==> config.mk <==
export PLATFORM = asap7
export DESIGN_NAME = branch_sched_flat
export DESIGN_NICKNAME = d
export VERILOG_FILES = /design/src/rtl/branch_sched_pkg.sv /design/src/rtl/branch_sched_if.sv /design/src/rtl/branch_sched_cmp.sv /design/src/rtl/branch_sched.sv /design/src/flat_wrapper.sv
export SDC_FILE = /design/constraint.sdc
export NUM_CORES = 1
export LEC_CHECK = 0
export ABC_CLOCK_PERIOD_IN_PS = 760
export BUFFER_PORTS_ARGS = -buffer_cell BUFx2_ASAP7_75t_R
export CAP_MARGIN = 30
export CELL_PAD_IN_SITES_DETAIL_PLACEMENT = 1
export CELL_PAD_IN_SITES_GLOBAL_PLACEMENT = 2
export CORE_MARGIN = 1
export CORE_UTILIZATION = 32
export CORNER = TC
export CTS_CLUSTER_SIZE = 30
export DETAILED_ROUTE_END_ITERATION = 8
export GPL_TIMING_DRIVEN = 0
export PLACE_DENSITY = 0.91
export RECOVER_POWER = 25
export SETUP_SLACK_MARGIN = 15.0
export SKIP_LAST_GASP = 1
export SLEW_MARGIN = 20
export SYNTH_ARGS = -nofsm -noshare
export SYNTH_HDL_FRONTEND = slang
export SYNTH_SLANG_ARGS = --single-unit
==> constraint.sdc <==
# times in ps, capacitances in fF
create_clock -name clk -period 760 [get_ports clk]
set_input_delay 38 -clock clk [delete_from_list [all_inputs] [get_ports clk]]
set_output_delay 38 -clock clk [all_outputs]
set_load 5 [all_outputs]
==> src/rtl/branch_sched_pkg.sv <==
// -----------------------------------------------------------------------------
// branch_sched_pkg
// Shared types and constants for the D-stage branch scheduler.
//   cmpop_e      : branch comparison selector (CMPOP_SIZE bits)
//   opnd_t       : operand lookup result {pending, data}
//   SB_E/M/W     : scoreboard slot indices, youngest first
// -----------------------------------------------------------------------------
package branch_sched_pkg;

    localparam int CMPOP_SIZE  = 3;
    localparam int ADDR_W      = 5;
    localparam int DATA_W      = 32;
    localparam int TNEW_W_DFLT = 2;

    localparam int SB_DEPTH = 3;
    localparam int SB_E     = 0;
    localparam int SB_M     = 1;
    localparam int SB_W     = 2;

    // CMPOP_NOP and the reserved code both evaluate true.
    typedef enum logic [CMPOP_SIZE-1:0] {
        CMPOP_NOP  = 3'd0,
        CMPOP_EQ   = 3'd1,
        CMPOP_NE   = 3'd2,
        CMPOP_LT   = 3'd3,
        CMPOP_LE   = 3'd4,
        CMPOP_GT   = 3'd5,
        CMPOP_GE   = 3'd6,
        CMPOP_RSVD = 3'd7
    } cmpop_e;

    typedef struct packed {
        logic              pending;
        logic [DATA_W-1:0] data;
    } opnd_t;

endpackage

==> src/rtl/branch_sched_if.sv <==
// -----------------------------------------------------------------------------
// branch_sched_if
// Bundles the branch request, issue, forwarding and redirect signals.
//   master : drives the branch/issue/forward inputs, observes stall/taken/pc
//   slave  : the scheduler side
// -----------------------------------------------------------------------------
import branch_sched_pkg::*;

interface branch_sched_if #(
    parameter int TNEW_W = TNEW_W_DFLT
);
    logic              br_valid;
    cmpop_e            br_op;
    logic [ADDR_W-1:0] rs_addr;
    logic [ADDR_W-1:0] rt_addr;
    logic [DATA_W-1:0] rs_grf;
    logic [DATA_W-1:0] rt_grf;
    logic [DATA_W-1:0] br_target;
    logic              iss_valid;
    logic [ADDR_W-1:0] iss_addr;
    logic [TNEW_W-1:0] iss_tnew;
    logic [DATA_W-1:0] fwd_e;
    logic [DATA_W-1:0] fwd_m;
    logic [DATA_W-1:0] fwd_w;
    logic              stall;
    logic              taken;
    logic [DATA_W-1:0] redirect_pc;

    modport master (
        output br_valid, br_op, rs_addr, rt_addr, rs_grf, rt_grf, br_target,
               iss_valid, iss_addr, iss_tnew, fwd_e, fwd_m, fwd_w,
        input  stall, taken, redirect_pc
    );

    modport slave (
        input  br_valid, br_op, rs_addr, rt_addr, rs_grf, rt_grf, br_target,
               iss_valid, iss_addr, iss_tnew, fwd_e, fwd_m, fwd_w,
        output stall, taken, redirect_pc
    );
endinterface

==> src/rtl/branch_sched_cmp.sv <==
// -----------------------------------------------------------------------------
// branch_sched_cmp
// Combinational branch comparator (signed ordering compares).
//   i_op     : comparison selector
//   i_a/i_b  : forwarded rs/rt operands
//   o_result : 1 when the condition holds; NOP/reserved codes give 1
// -----------------------------------------------------------------------------
module branch_sched_cmp
    import branch_sched_pkg::*;
(
    input  cmpop_e            i_op,
    input  logic [DATA_W-1:0] i_a,
    input  logic [DATA_W-1:0] i_b,
    output logic              o_result
);
    logic w_eq;
    logic w_lt;

    assign w_eq = (i_a == i_b);
    assign w_lt = ($signed(i_a) < $signed(i_b));

    always_comb begin
        o_result = 1'b1;
        case (i_op)
            CMPOP_EQ: o_result = w_eq;
            CMPOP_NE: o_result = ~w_eq;
            CMPOP_LT: o_result = w_lt;
            CMPOP_LE: o_result = w_lt | w_eq;
            CMPOP_GT: o_result = ~(w_lt | w_eq);
            CMPOP_GE: o_result = ~w_lt;
            default:  o_result = 1'b1;
        endcase
    end
endmodule

==> src/rtl/branch_sched.sv <==
// -----------------------------------------------------------------------------
// branch_sched
// D-stage branch scheduler. Tracks in-flight GPR writes in an E/M/W
// scoreboard, stalls a branch until both operands are forwardable, picks the
// forwarded operands and resolves the branch in its own D cycle.
//   clk    : system clock
//   reset  : synchronous, active-high; clears the scoreboard
//   bus    : branch_sched_if.slave (branch, issue, forwarding, redirect)
// -----------------------------------------------------------------------------
module branch_sched
    import branch_sched_pkg::*;
#(
    parameter int TNEW_W = TNEW_W_DFLT
) (
    input  logic         clk,
    input  logic         reset,
    branch_sched_if.slave bus
);
    logic [SB_DEPTH-1:0]             r_sb_v;
    logic [SB_DEPTH-1:0][ADDR_W-1:0] r_sb_addr;
    logic [SB_DEPTH-1:0][TNEW_W-1:0] r_sb_tnew;

    logic [SB_DEPTH-1:0][DATA_W-1:0] w_fwd;
    opnd_t                           w_rs;
    opnd_t                           w_rt;
    logic                            w_stall;
    logic                            w_cmp_res;
    logic                            w_taken;

    assign w_fwd[SB_E] = bus.fwd_e;
    assign w_fwd[SB_M] = bus.fwd_m;
    assign w_fwd[SB_W] = bus.fwd_w;

    function automatic logic [TNEW_W-1:0] sat_dec(input logic [TNEW_W-1:0] t);
        return (t == '0) ? '0 : t - TNEW_W'(1);
    endfunction

    // Scan oldest to youngest so the youngest matching writer wins.
    function automatic opnd_t lookup(input logic [ADDR_W-1:0] a,
                                     input logic [DATA_W-1:0] grf);
        opnd_t res;
        res.pending = 1'b0;
        res.data    = grf;
        if (a != '0) begin
            for (int s = SB_DEPTH - 1; s >= 0; s--) begin
                if (r_sb_v[s] && (r_sb_addr[s] == a)) begin
                    res.pending = (r_sb_tnew[s] != '0);
                    res.data    = w_fwd[s];
                end
            end
        end
        return res;
    endfunction

    assign w_rs = lookup(bus.rs_addr, bus.rs_grf);
    // Same register on both ports must resolve identically.
    assign w_rt = (bus.rt_addr == bus.rs_addr) ? w_rs
                                               : lookup(bus.rt_addr, bus.rt_grf);

    assign w_stall = ~reset & bus.br_valid & (w_rs.pending | w_rt.pending);

    branch_sched_cmp u_cmp (
        .i_op     (bus.br_op),
        .i_a      (w_rs.data),
        .i_b      (w_rt.data),
        .o_result (w_cmp_res)
    );

    assign w_taken         = ~reset & bus.br_valid & ~w_stall & w_cmp_res;
    assign bus.stall       = w_stall;
    assign bus.taken       = w_taken;
    assign bus.redirect_pc = w_taken ? bus.br_target : '0;

    // The scoreboard always advances; a stall only turns the E slot into a bubble.
    always_ff @(posedge clk) begin
        if (reset) begin
            r_sb_v    <= '0;
            r_sb_addr <= '0;
            r_sb_tnew <= '0;
        end else begin
            if (w_stall) begin
                r_sb_v[SB_E]    <= 1'b0;
                r_sb_addr[SB_E] <= '0;
                r_sb_tnew[SB_E] <= '0;
            end else begin
                r_sb_v[SB_E]    <= bus.iss_valid & (bus.iss_addr != '0);
                r_sb_addr[SB_E] <= bus.iss_addr;
                r_sb_tnew[SB_E] <= bus.iss_tnew;
            end
            r_sb_v[SB_M]    <= r_sb_v[SB_E];
            r_sb_addr[SB_M] <= r_sb_addr[SB_E];
            r_sb_tnew[SB_M] <= sat_dec(r_sb_tnew[SB_E]);
            r_sb_v[SB_W]    <= r_sb_v[SB_M];
            r_sb_addr[SB_W] <= r_sb_addr[SB_M];
            r_sb_tnew[SB_W] <= sat_dec(r_sb_tnew[SB_M]);
        end
    end
endmodule
==> src/flat_wrapper.sv <==
// flat-port wrapper written by rule: the top's interface ports become plain ports
module branch_sched_flat import branch_sched_pkg::*;
#(
    parameter int TNEW_W = TNEW_W_DFLT
)
  (clk, reset, bus_br_valid, bus_br_op, bus_rs_addr, bus_rt_addr, bus_rs_grf, bus_rt_grf, bus_br_target, bus_iss_valid, bus_iss_addr, bus_iss_tnew, bus_fwd_e, bus_fwd_m, bus_fwd_w, bus_stall, bus_taken, bus_redirect_pc);
  branch_sched_if #(.TNEW_W(TNEW_W)) bus_i ();
  input  logic clk;
  input  logic reset;
  input wire logic [$bits(bus_i.br_valid)-1:0] bus_br_valid;
  input wire logic [$bits(bus_i.br_op)-1:0] bus_br_op;
  input wire logic [$bits(bus_i.rs_addr)-1:0] bus_rs_addr;
  input wire logic [$bits(bus_i.rt_addr)-1:0] bus_rt_addr;
  input wire logic [$bits(bus_i.rs_grf)-1:0] bus_rs_grf;
  input wire logic [$bits(bus_i.rt_grf)-1:0] bus_rt_grf;
  input wire logic [$bits(bus_i.br_target)-1:0] bus_br_target;
  input wire logic [$bits(bus_i.iss_valid)-1:0] bus_iss_valid;
  input wire logic [$bits(bus_i.iss_addr)-1:0] bus_iss_addr;
  input wire logic [$bits(bus_i.iss_tnew)-1:0] bus_iss_tnew;
  input wire logic [$bits(bus_i.fwd_e)-1:0] bus_fwd_e;
  input wire logic [$bits(bus_i.fwd_m)-1:0] bus_fwd_m;
  input wire logic [$bits(bus_i.fwd_w)-1:0] bus_fwd_w;
  output wire logic [$bits(bus_i.stall)-1:0] bus_stall;
  output wire logic [$bits(bus_i.taken)-1:0] bus_taken;
  output wire logic [$bits(bus_i.redirect_pc)-1:0] bus_redirect_pc;
  assign bus_i.br_valid = bus_br_valid;
  assign bus_i.br_op = bus_br_op;
  assign bus_i.rs_addr = bus_rs_addr;
  assign bus_i.rt_addr = bus_rt_addr;
  assign bus_i.rs_grf = bus_rs_grf;
  assign bus_i.rt_grf = bus_rt_grf;
  assign bus_i.br_target = bus_br_target;
  assign bus_i.iss_valid = bus_iss_valid;
  assign bus_i.iss_addr = bus_iss_addr;
  assign bus_i.iss_tnew = bus_iss_tnew;
  assign bus_i.fwd_e = bus_fwd_e;
  assign bus_i.fwd_m = bus_fwd_m;
  assign bus_i.fwd_w = bus_fwd_w;
  assign bus_stall = bus_i.stall;
  assign bus_taken = bus_i.taken;
  assign bus_redirect_pc = bus_i.redirect_pc;
  branch_sched #(.TNEW_W(TNEW_W)) u_core (.clk(clk), .reset(reset), .bus(bus_i));
endmodule
==> flow_summary_export.csv, run 1 <==
group,metric,value,unit
outcome,status,"complete, no violations",
global_routing,grt-ovfl-total,0,
sta,setup_viol,0,
sta,finalMaxSlewViolations,0,
setup_path,critPathSlowestCell,"DFFHQNx1",
sta,finalSetupTns,0,ps
clock_network,clk_pin_slew,29,ps
detailed_routing,drc,0,
setup_path,crit_arrival,705,ps
pwr,leakage,0.1146,uW
clock_network,htreeDepth,1,
global_routing,grt_pass1_vias,10513,
setup_path,cpPeakStageDelay,54,ps
place,gp_congestion,0.6489,
sta,finalHoldViolations,0,
sta,worst_slew_margin_rel,68.29,%
place,dp_slack,63.98,ps
clock_network,clockBufferDepth,2,
floorplan,io_pins,250,
setup_path,cpMostUsedCell,"OA211x2",
sta,whs,0.2463,ps
floorplan,initial_utilization,32.49,%
yosys,syn_nets,1087,
yosys,synth_seq_area_share,6.951,%
sta,fmax,1346,MHz
yosys,synth_seq_cells,24,
floorplan,fp.dieH,19.74,um
detailed_routing,ant_nets,0,
place,hpwl,3670,um
sta,period_share,97.79,%
min_path,hp-class,"input port to register",
finish,diodes,0,
floorplan,rows,65,
yosys,synth_area,100.7,um2
finish,most-common-layout-cells,"BUFx2 (293), AO21x1 (72), OA211x2 (72)",
place,placement.io_buffers,241,
yosys,postSynthCellCount,871,
sta,postLayoutSetupSlackWorst,16.81,ps
floorplan,dieArea,389.5,um2
setup_path,critPathTopFamily,"compound AO/OA/AOI/OAI gates",
clock_network,root_buffer,"BUFx4",
sta,rsz0062_at_grt,"false",
setup_path,path_buf_inv,5,
sta,clock_skew,4.135,ps
yosys,synthDistinctLibCells,53,
floorplan,coreArea,309.9,um2
sta,min_period,743.2,ps
detailed_routing,drt_iter0_drc,441,
pwr,ir_worst_vdd,618.1,uV
global_routing,grt_first_pass_wirelength,6422,um
finish,syn2layout_area_growth,23.37,%
yosys,yosysWarnings,1,
setup_path,cp.required,722,ps
setup_path,critical_path_class,"register to primary output",
global_routing,grt_use_total,13.78,%
detailed_routing,first_pass_iters,4,
clock_network,cts.sinks,24,
sta,tightestPinTransition,101.5,ps
setup_path,end_kind,"primary output",
finish,layout.nets,1349,
floorplan,die_x,19.74,um
global_routing,grt_max_degree,15,
detailed_routing,totalWireLength,4725,um
yosys,syn_avg_cell_area,0.1156,um2
yosys,async_flop_share,0,%
yosys,synth_flop_cell,"DFFHQNx1",
pwr,power_density,1647,nW/um2
finish,final_common_cell,"BUFx2",
setup_path,worstPathCellList,"BUFx2 > XNOR2x2 > OR4x1 > BUFx3 > AO211x2 > BUFx4f > OA221x2 > OAI21x1 > OR2x2 > OA211x2 > AND5x1 > NAND2x2 > OR3x1 > OA211x2 > AO221x2 > BUFx6f > OA211x2 > BUFx2",
flow_run,max_cap_violations,0,
detailed_routing,num_vias,11753,
detailed_routing,avgViaCountPerCell,9.313,
finish,layout-drive-gt1-share,58.04,%
detailed_routing,wl_per_cell,3.744,um
clock_network,cts_buffers,3,
clock_network,clk_latency,56,ps
setup_path,worstSetupStartpointType,"register",
setup_path,path_max_fanout,10,
clock_network,cts_tree,"done",
-- logic make-up after synthesis --
logic type,synth area share (%)
AO/OA/AOI/OAI,50.92
AND/OR/NAND/NOR,26.23
buffers and inverters,9.544
XOR/XNOR,6.097
flip-flops,6.951
adder cells (fa/ha/maj),0.2607
-- Yosys cell counts, types with 3 or more instances --
cell | count | area (um2)
AND3x1 | 48 | 4.199
AND5x1 | 5 | 0.5832
AND4x1 | 9 | 0.9185
AOI211x1 | 8 | 1.400
XNOR2x1 | 3 | 0.5249
OR2x2 | 16 | 1.400
AOI22x1 | 13 | 1.895
OA21x2 | 44 | 4.491
NAND3x1 | 7 | 1.123
BUFx6f | 13 | 1.895
XOR2x2 | 18 | 2.887
NAND2x1 | 31 | 2.712
OA221x2 | 4 | 0.9331
NAND2x2 | 3 | 0.4374
AOI21x1 | 26 | 3.033
XNOR2x2 | 17 | 2.726
OAI21x1 | 13 | 1.516
OA22x2 | 20 | 2.916
OR4x1 | 8 | 0.8165
AO211x2 | 9 | 2.100
OA31x2 | 4 | 0.8748
AND2x2 | 66 | 5.774
OA211x2 | 72 | 8.398
AO221x1 | 41 | 5.978
BUFx4f | 9 | 1.050
DFFHQNx1 | 24 | 6.998
BUFx3 | 18 | 1.575
NOR2x1 | 30 | 2.624
AO22x1 | 4 | 0.5249
AO21x1 | 72 | 6.299
OR5x1 | 4 | 0.4666
INVx1 | 28 | 1.225
BUFx2 | 48 | 3.499
OAI22x1 | 10 | 1.458
OA222x2 | 5 | 0.8748
AO32x1 | 49 | 5.715
OR3x1 | 41 | 3.587
OR4x2 | 4 | 0.4666
AOI221x1 | 7 | 1.429
-- worst paths after layout --
check                                                      from  slack, ps  cells after the start                              to
worst min register to register      u_core.r_sb_v[0]$_SDFF_PP0_         63                      1     u_core.r_sb_v[1]$_SDFF_PP0_
worst max-delay path             u_core.r_sb_addr[5]$_SDFF_PP0_         17                     18             bus_redirect_pc[20]
worst max register to register  u_core.r_sb_addr[10]$_SDFF_PP0_        326                     12  u_core.r_sb_addr[3]$_SDFF_PP0_
worst min-delay path                            bus_iss_addr[2]        0.2                      2  u_core.r_sb_addr[2]$_SDFF_PP0_
-- metrics by stage --
stage          area (um2)  cells  utilization (%)  total power (uW)
6_report            124.2   1262            40.08             204.6
5_1_grt             124.2   1262            40.08             210.2
4_1_cts             122.8   1250            39.62             201.6
3_5_place_dp        122.0   1242            39.38             182.0
3_3_place_gp        122.0   1242            39.38             181.0
2_1_floorplan       100.7    871                -             140.1
-- report_power, final --
group,internal [uW],switching [uW]
registers,38.4,1.49
clock network,7.76,12.2
logic,70.1,74.5
-- layout make-up --
class | instances | area, um2
clock buffers | 3 | 0.3062
repair buffers | 256 | 18.79
flip-flops and latches | 24 | 7.042
plain buffers | 90 | 8.442
well taps | 130 | 3.791
fillers | 2110 | 185.7
clock inverters | 1 | 0.07290
multi-input cells | 730 | 84.53
inverters | 28 | 1.225
-- flip-flops by register name, summed over array words and instances (netlist names) --
name,count
u_core.r_sb_tnew,6
u_core.r_sb_v,3
u_core.r_sb_addr,15
-- metal layers --
layer / global-route usage [%] / wire [um] / up-vias
M3: 27.63 / 2137 / 1346
M2: 30.78 / 1529 / 6230
M5: 3.895 / 236 / 0
M6: 0 / 0 / 0
M4: 4.525 / 822 / 204
M1: - / - / 3973
M7: 0 / 0 / -
-- what timing repair did --
item,4_1_cts,5_1_grt
pin swaps,0,5
gates cloned,0,1
setup buffers,0,9
hold buffers,4,2
gates resized for setup,3,15
endpoints found under the hold margin,4,2
endpoints found under the setup margin,29,30
(Power assumes the default switching activity.)
==> run 2: changes to the inputs <==
--- a/config.mk
+++ b/config.mk
@@ -6,7 +6,7 @@
 export NUM_CORES = 1
 export LEC_CHECK = 0
 export ABC_CLOCK_PERIOD_IN_PS = 760
-export BUFFER_PORTS_ARGS = -buffer_cell BUFx2_ASAP7_75t_R
+export BUFFER_PORTS_ARGS = -buffer_cell BUFx4_ASAP7_75t_R
 export CAP_MARGIN = 30
 export CELL_PAD_IN_SITES_DETAIL_PLACEMENT = 1
 export CELL_PAD_IN_SITES_GLOBAL_PLACEMENT = 2
==> flow_summary_export.csv, run 2 (synthesized netlist as in run 1, its figures left out) <==
group,metric,value,unit
outcome,status,"complete, no violations",
clock_network,clk_latency,56,ps
floorplan,initial_utilization,32.49,%
pwr,seqPwrFrac,18.3,%
sta,postLayoutSetupSlackWorst,19.14,ps
clock_network,cts_buffers,3,
floorplan,die_x,19.74,um
sta,setup_viol,0,
setup_path,critical_path_class,"register to primary output",
setup_path,worstSetupStartpointType,"register",
floorplan,dieArea,389.5,um2
place,placed_cell_area,129.1,um2
sta,finalMaxSlewViolations,0,
sta,period_share,97.48,%
detailed_routing,num_vias,11638,
sta,tightestPinTransition,100.1,ps
clock_network,cts.sinks,24,
finish,layout.nets,1347,
pwr,clkPwrFrac,9.4,%
finish,reg_top3,"u_core.r_sb_addr x15, u_core.r_sb_tnew x6, u_core.r_sb_v x3",
detailed_routing,avgViaCountPerCell,9.237,
detailed_routing,wl_per_cell,3.783,um
sta,rsz0062_at_grt,"true",
detailed_routing,ant_nets,0,
sta,fmax,1350,MHz
floorplan,io_pins,250,
setup_path,reg2reg_slack,330,ps
global_routing,grt-ovfl-total,0,
global_routing,grt_first_pass_wirelength,6490,um
pwr,p_switching,88.66,uW
global_routing,grt_max_degree,15,
finish,final_area,131.1,um2
detailed_routing,first_pass_iters,4,
flow_run,max_cap_violations,0,
setup_path,crit_arrival,703,ps
pwr,p_sw_share,40.85,%
sta,min_period,740.9,ps
clock_network,clk_pin_slew,29,ps
detailed_routing,drt_iter0_drc,368,
pwr,pwr-share-comb,72.3,%
finish,diodes,0,
setup_path,end_kind,"primary output",
detailed_routing,totalWireLength,4766,um
place,placement.io_buffers,241,
finish,largest_reg_flops,15,
clock_network,cts_tree,"done",
finish,most-common-layout-cells,"BUFx4 (245), AO21x1 (72), OA211x2 (72)",
global_routing,grt_pass1_vias,10458,
clock_network,clockBufferDepth,2,
min_path,hp-class,"input port to register",
finish,syn2layout_area_growth,30.22,%
pwr,p_int,128.2,uW
finish,regMostFlops,"u_core.r_sb_addr",
floorplan,rows,65,
sta,finalHoldViolations,0,
pwr,leakage,0.1281,uW
place,dp_slack,58.73,ps
clock_network,htreeDepth,1,
pwr,power_density,1655,nW/um2
sta,clock_skew,3.576,ps
place,gp_congestion,0.6378,
pwr,ir_worst_vdd,671.3,uV
clock_network,root_buffer,"BUFx4",
setup_path,cp.required,722,ps
finish,final_common_cell,"BUFx4",
pwr,power,217.0,uW
detailed_routing,drc,0,
global_routing,grt_use_total,13.99,%
finish,layout-drive-gt1-share,58.14,%
floorplan,fp.dieH,19.74,um
sta,finalSetupTns,0,ps
floorplan,coreArea,309.9,um2
setup_path,path_max_fanout,10,
sta,worst_slew_margin_rel,68.73,%
sta,whs,2.292,ps
place,hpwl,3731,um
[run 2: changes by cell type in the layout (fill, tap and decap cells not counted), sizes merged]
| cell | change |
|---|---|
| AND5 | -1 |
| BUF | -1 |
[run 2: layer usage]
layer	track usage, %	wire length (um)	share of wire, %	vias up
M1	-	-	-	3966
M6	0	3	0.063	0
M2	30.19	1554	33	6200
M7	0	0	0	-
M4	5.210	781	16	227
M3	28.10	2174	46	1243
M5	4.453	253	5.3	2
[run 2: area by class of cell]
class                   count  area [um2]
plain buffers              90       8.325
clock buffers               3      0.3062
clock inverters             1     0.07290
fillers                  2088       178.8
inverters                  28       1.225
multi-input cells         729       84.55
flip-flops and latches     24       7.042
well taps                 130       3.791
repair buffers            255       25.79
[run 2: power groups by stage]
stage,logic (uW),registers (uW),clock network (uW)
2_1_floorplan,98.9,41.2,0
3_3_place_gp,152,41.5,0
3_5_place_dp,153,41.5,0
4_1_cts,153,40.0,20.7
5_1_grt,161,39.9,21.6
6_report,157,39.8,20.4
[run 2: worst paths after layout]
path                                   start                              to  cells after the start
max           u_core.r_sb_addr[5]$_SDFF_PP0_             bus_redirect_pc[20]                     18
min                            bus_iss_valid     u_core.r_sb_v[0]$_SDFF_PP0_                      2
max reg2reg  u_core.r_sb_addr[10]$_SDFF_PP0_  u_core.r_sb_addr[4]$_SDFF_PP0_                     12
min reg2reg      u_core.r_sb_v[0]$_SDFF_PP0_     u_core.r_sb_v[1]$_SDFF_PP0_                      1
[run 2: metrics by stage]
step | util (%) | cells
final | 42.31 | 1260
after global routing | 42.31 | 1260
after CTS | 41.80 | 1246
after detailed placement | 41.65 | 1242
after global placement | 41.65 | 1242
after floorplan | - | 871
[run 2: worst max-delay path, stage by stage, from the launching register on]
cell and delay (ps):
DFFHQNx1 53, BUFx2 32, XNOR2x2 40, OR4x1 36
BUFx3 30, AO211x2 35, BUFx4f 29, OA22x2 29
OA211x2 34, NAND2x1 19, AND4x1 36, AND4x1 41
NAND2x2 18, OR3x1 31, OA211x2 34, AO221x2 48
BUFx6f 27, OA211x2 32, BUFx4 32
[run 2: what timing repair did]
item                                    CTS  global route
setup buffers                             0            13
hold buffers                              0             0
pin swaps                                 0             5
endpoints found under the setup margin   30            30
cloned                                    0             1
gates resized for setup                   3            12
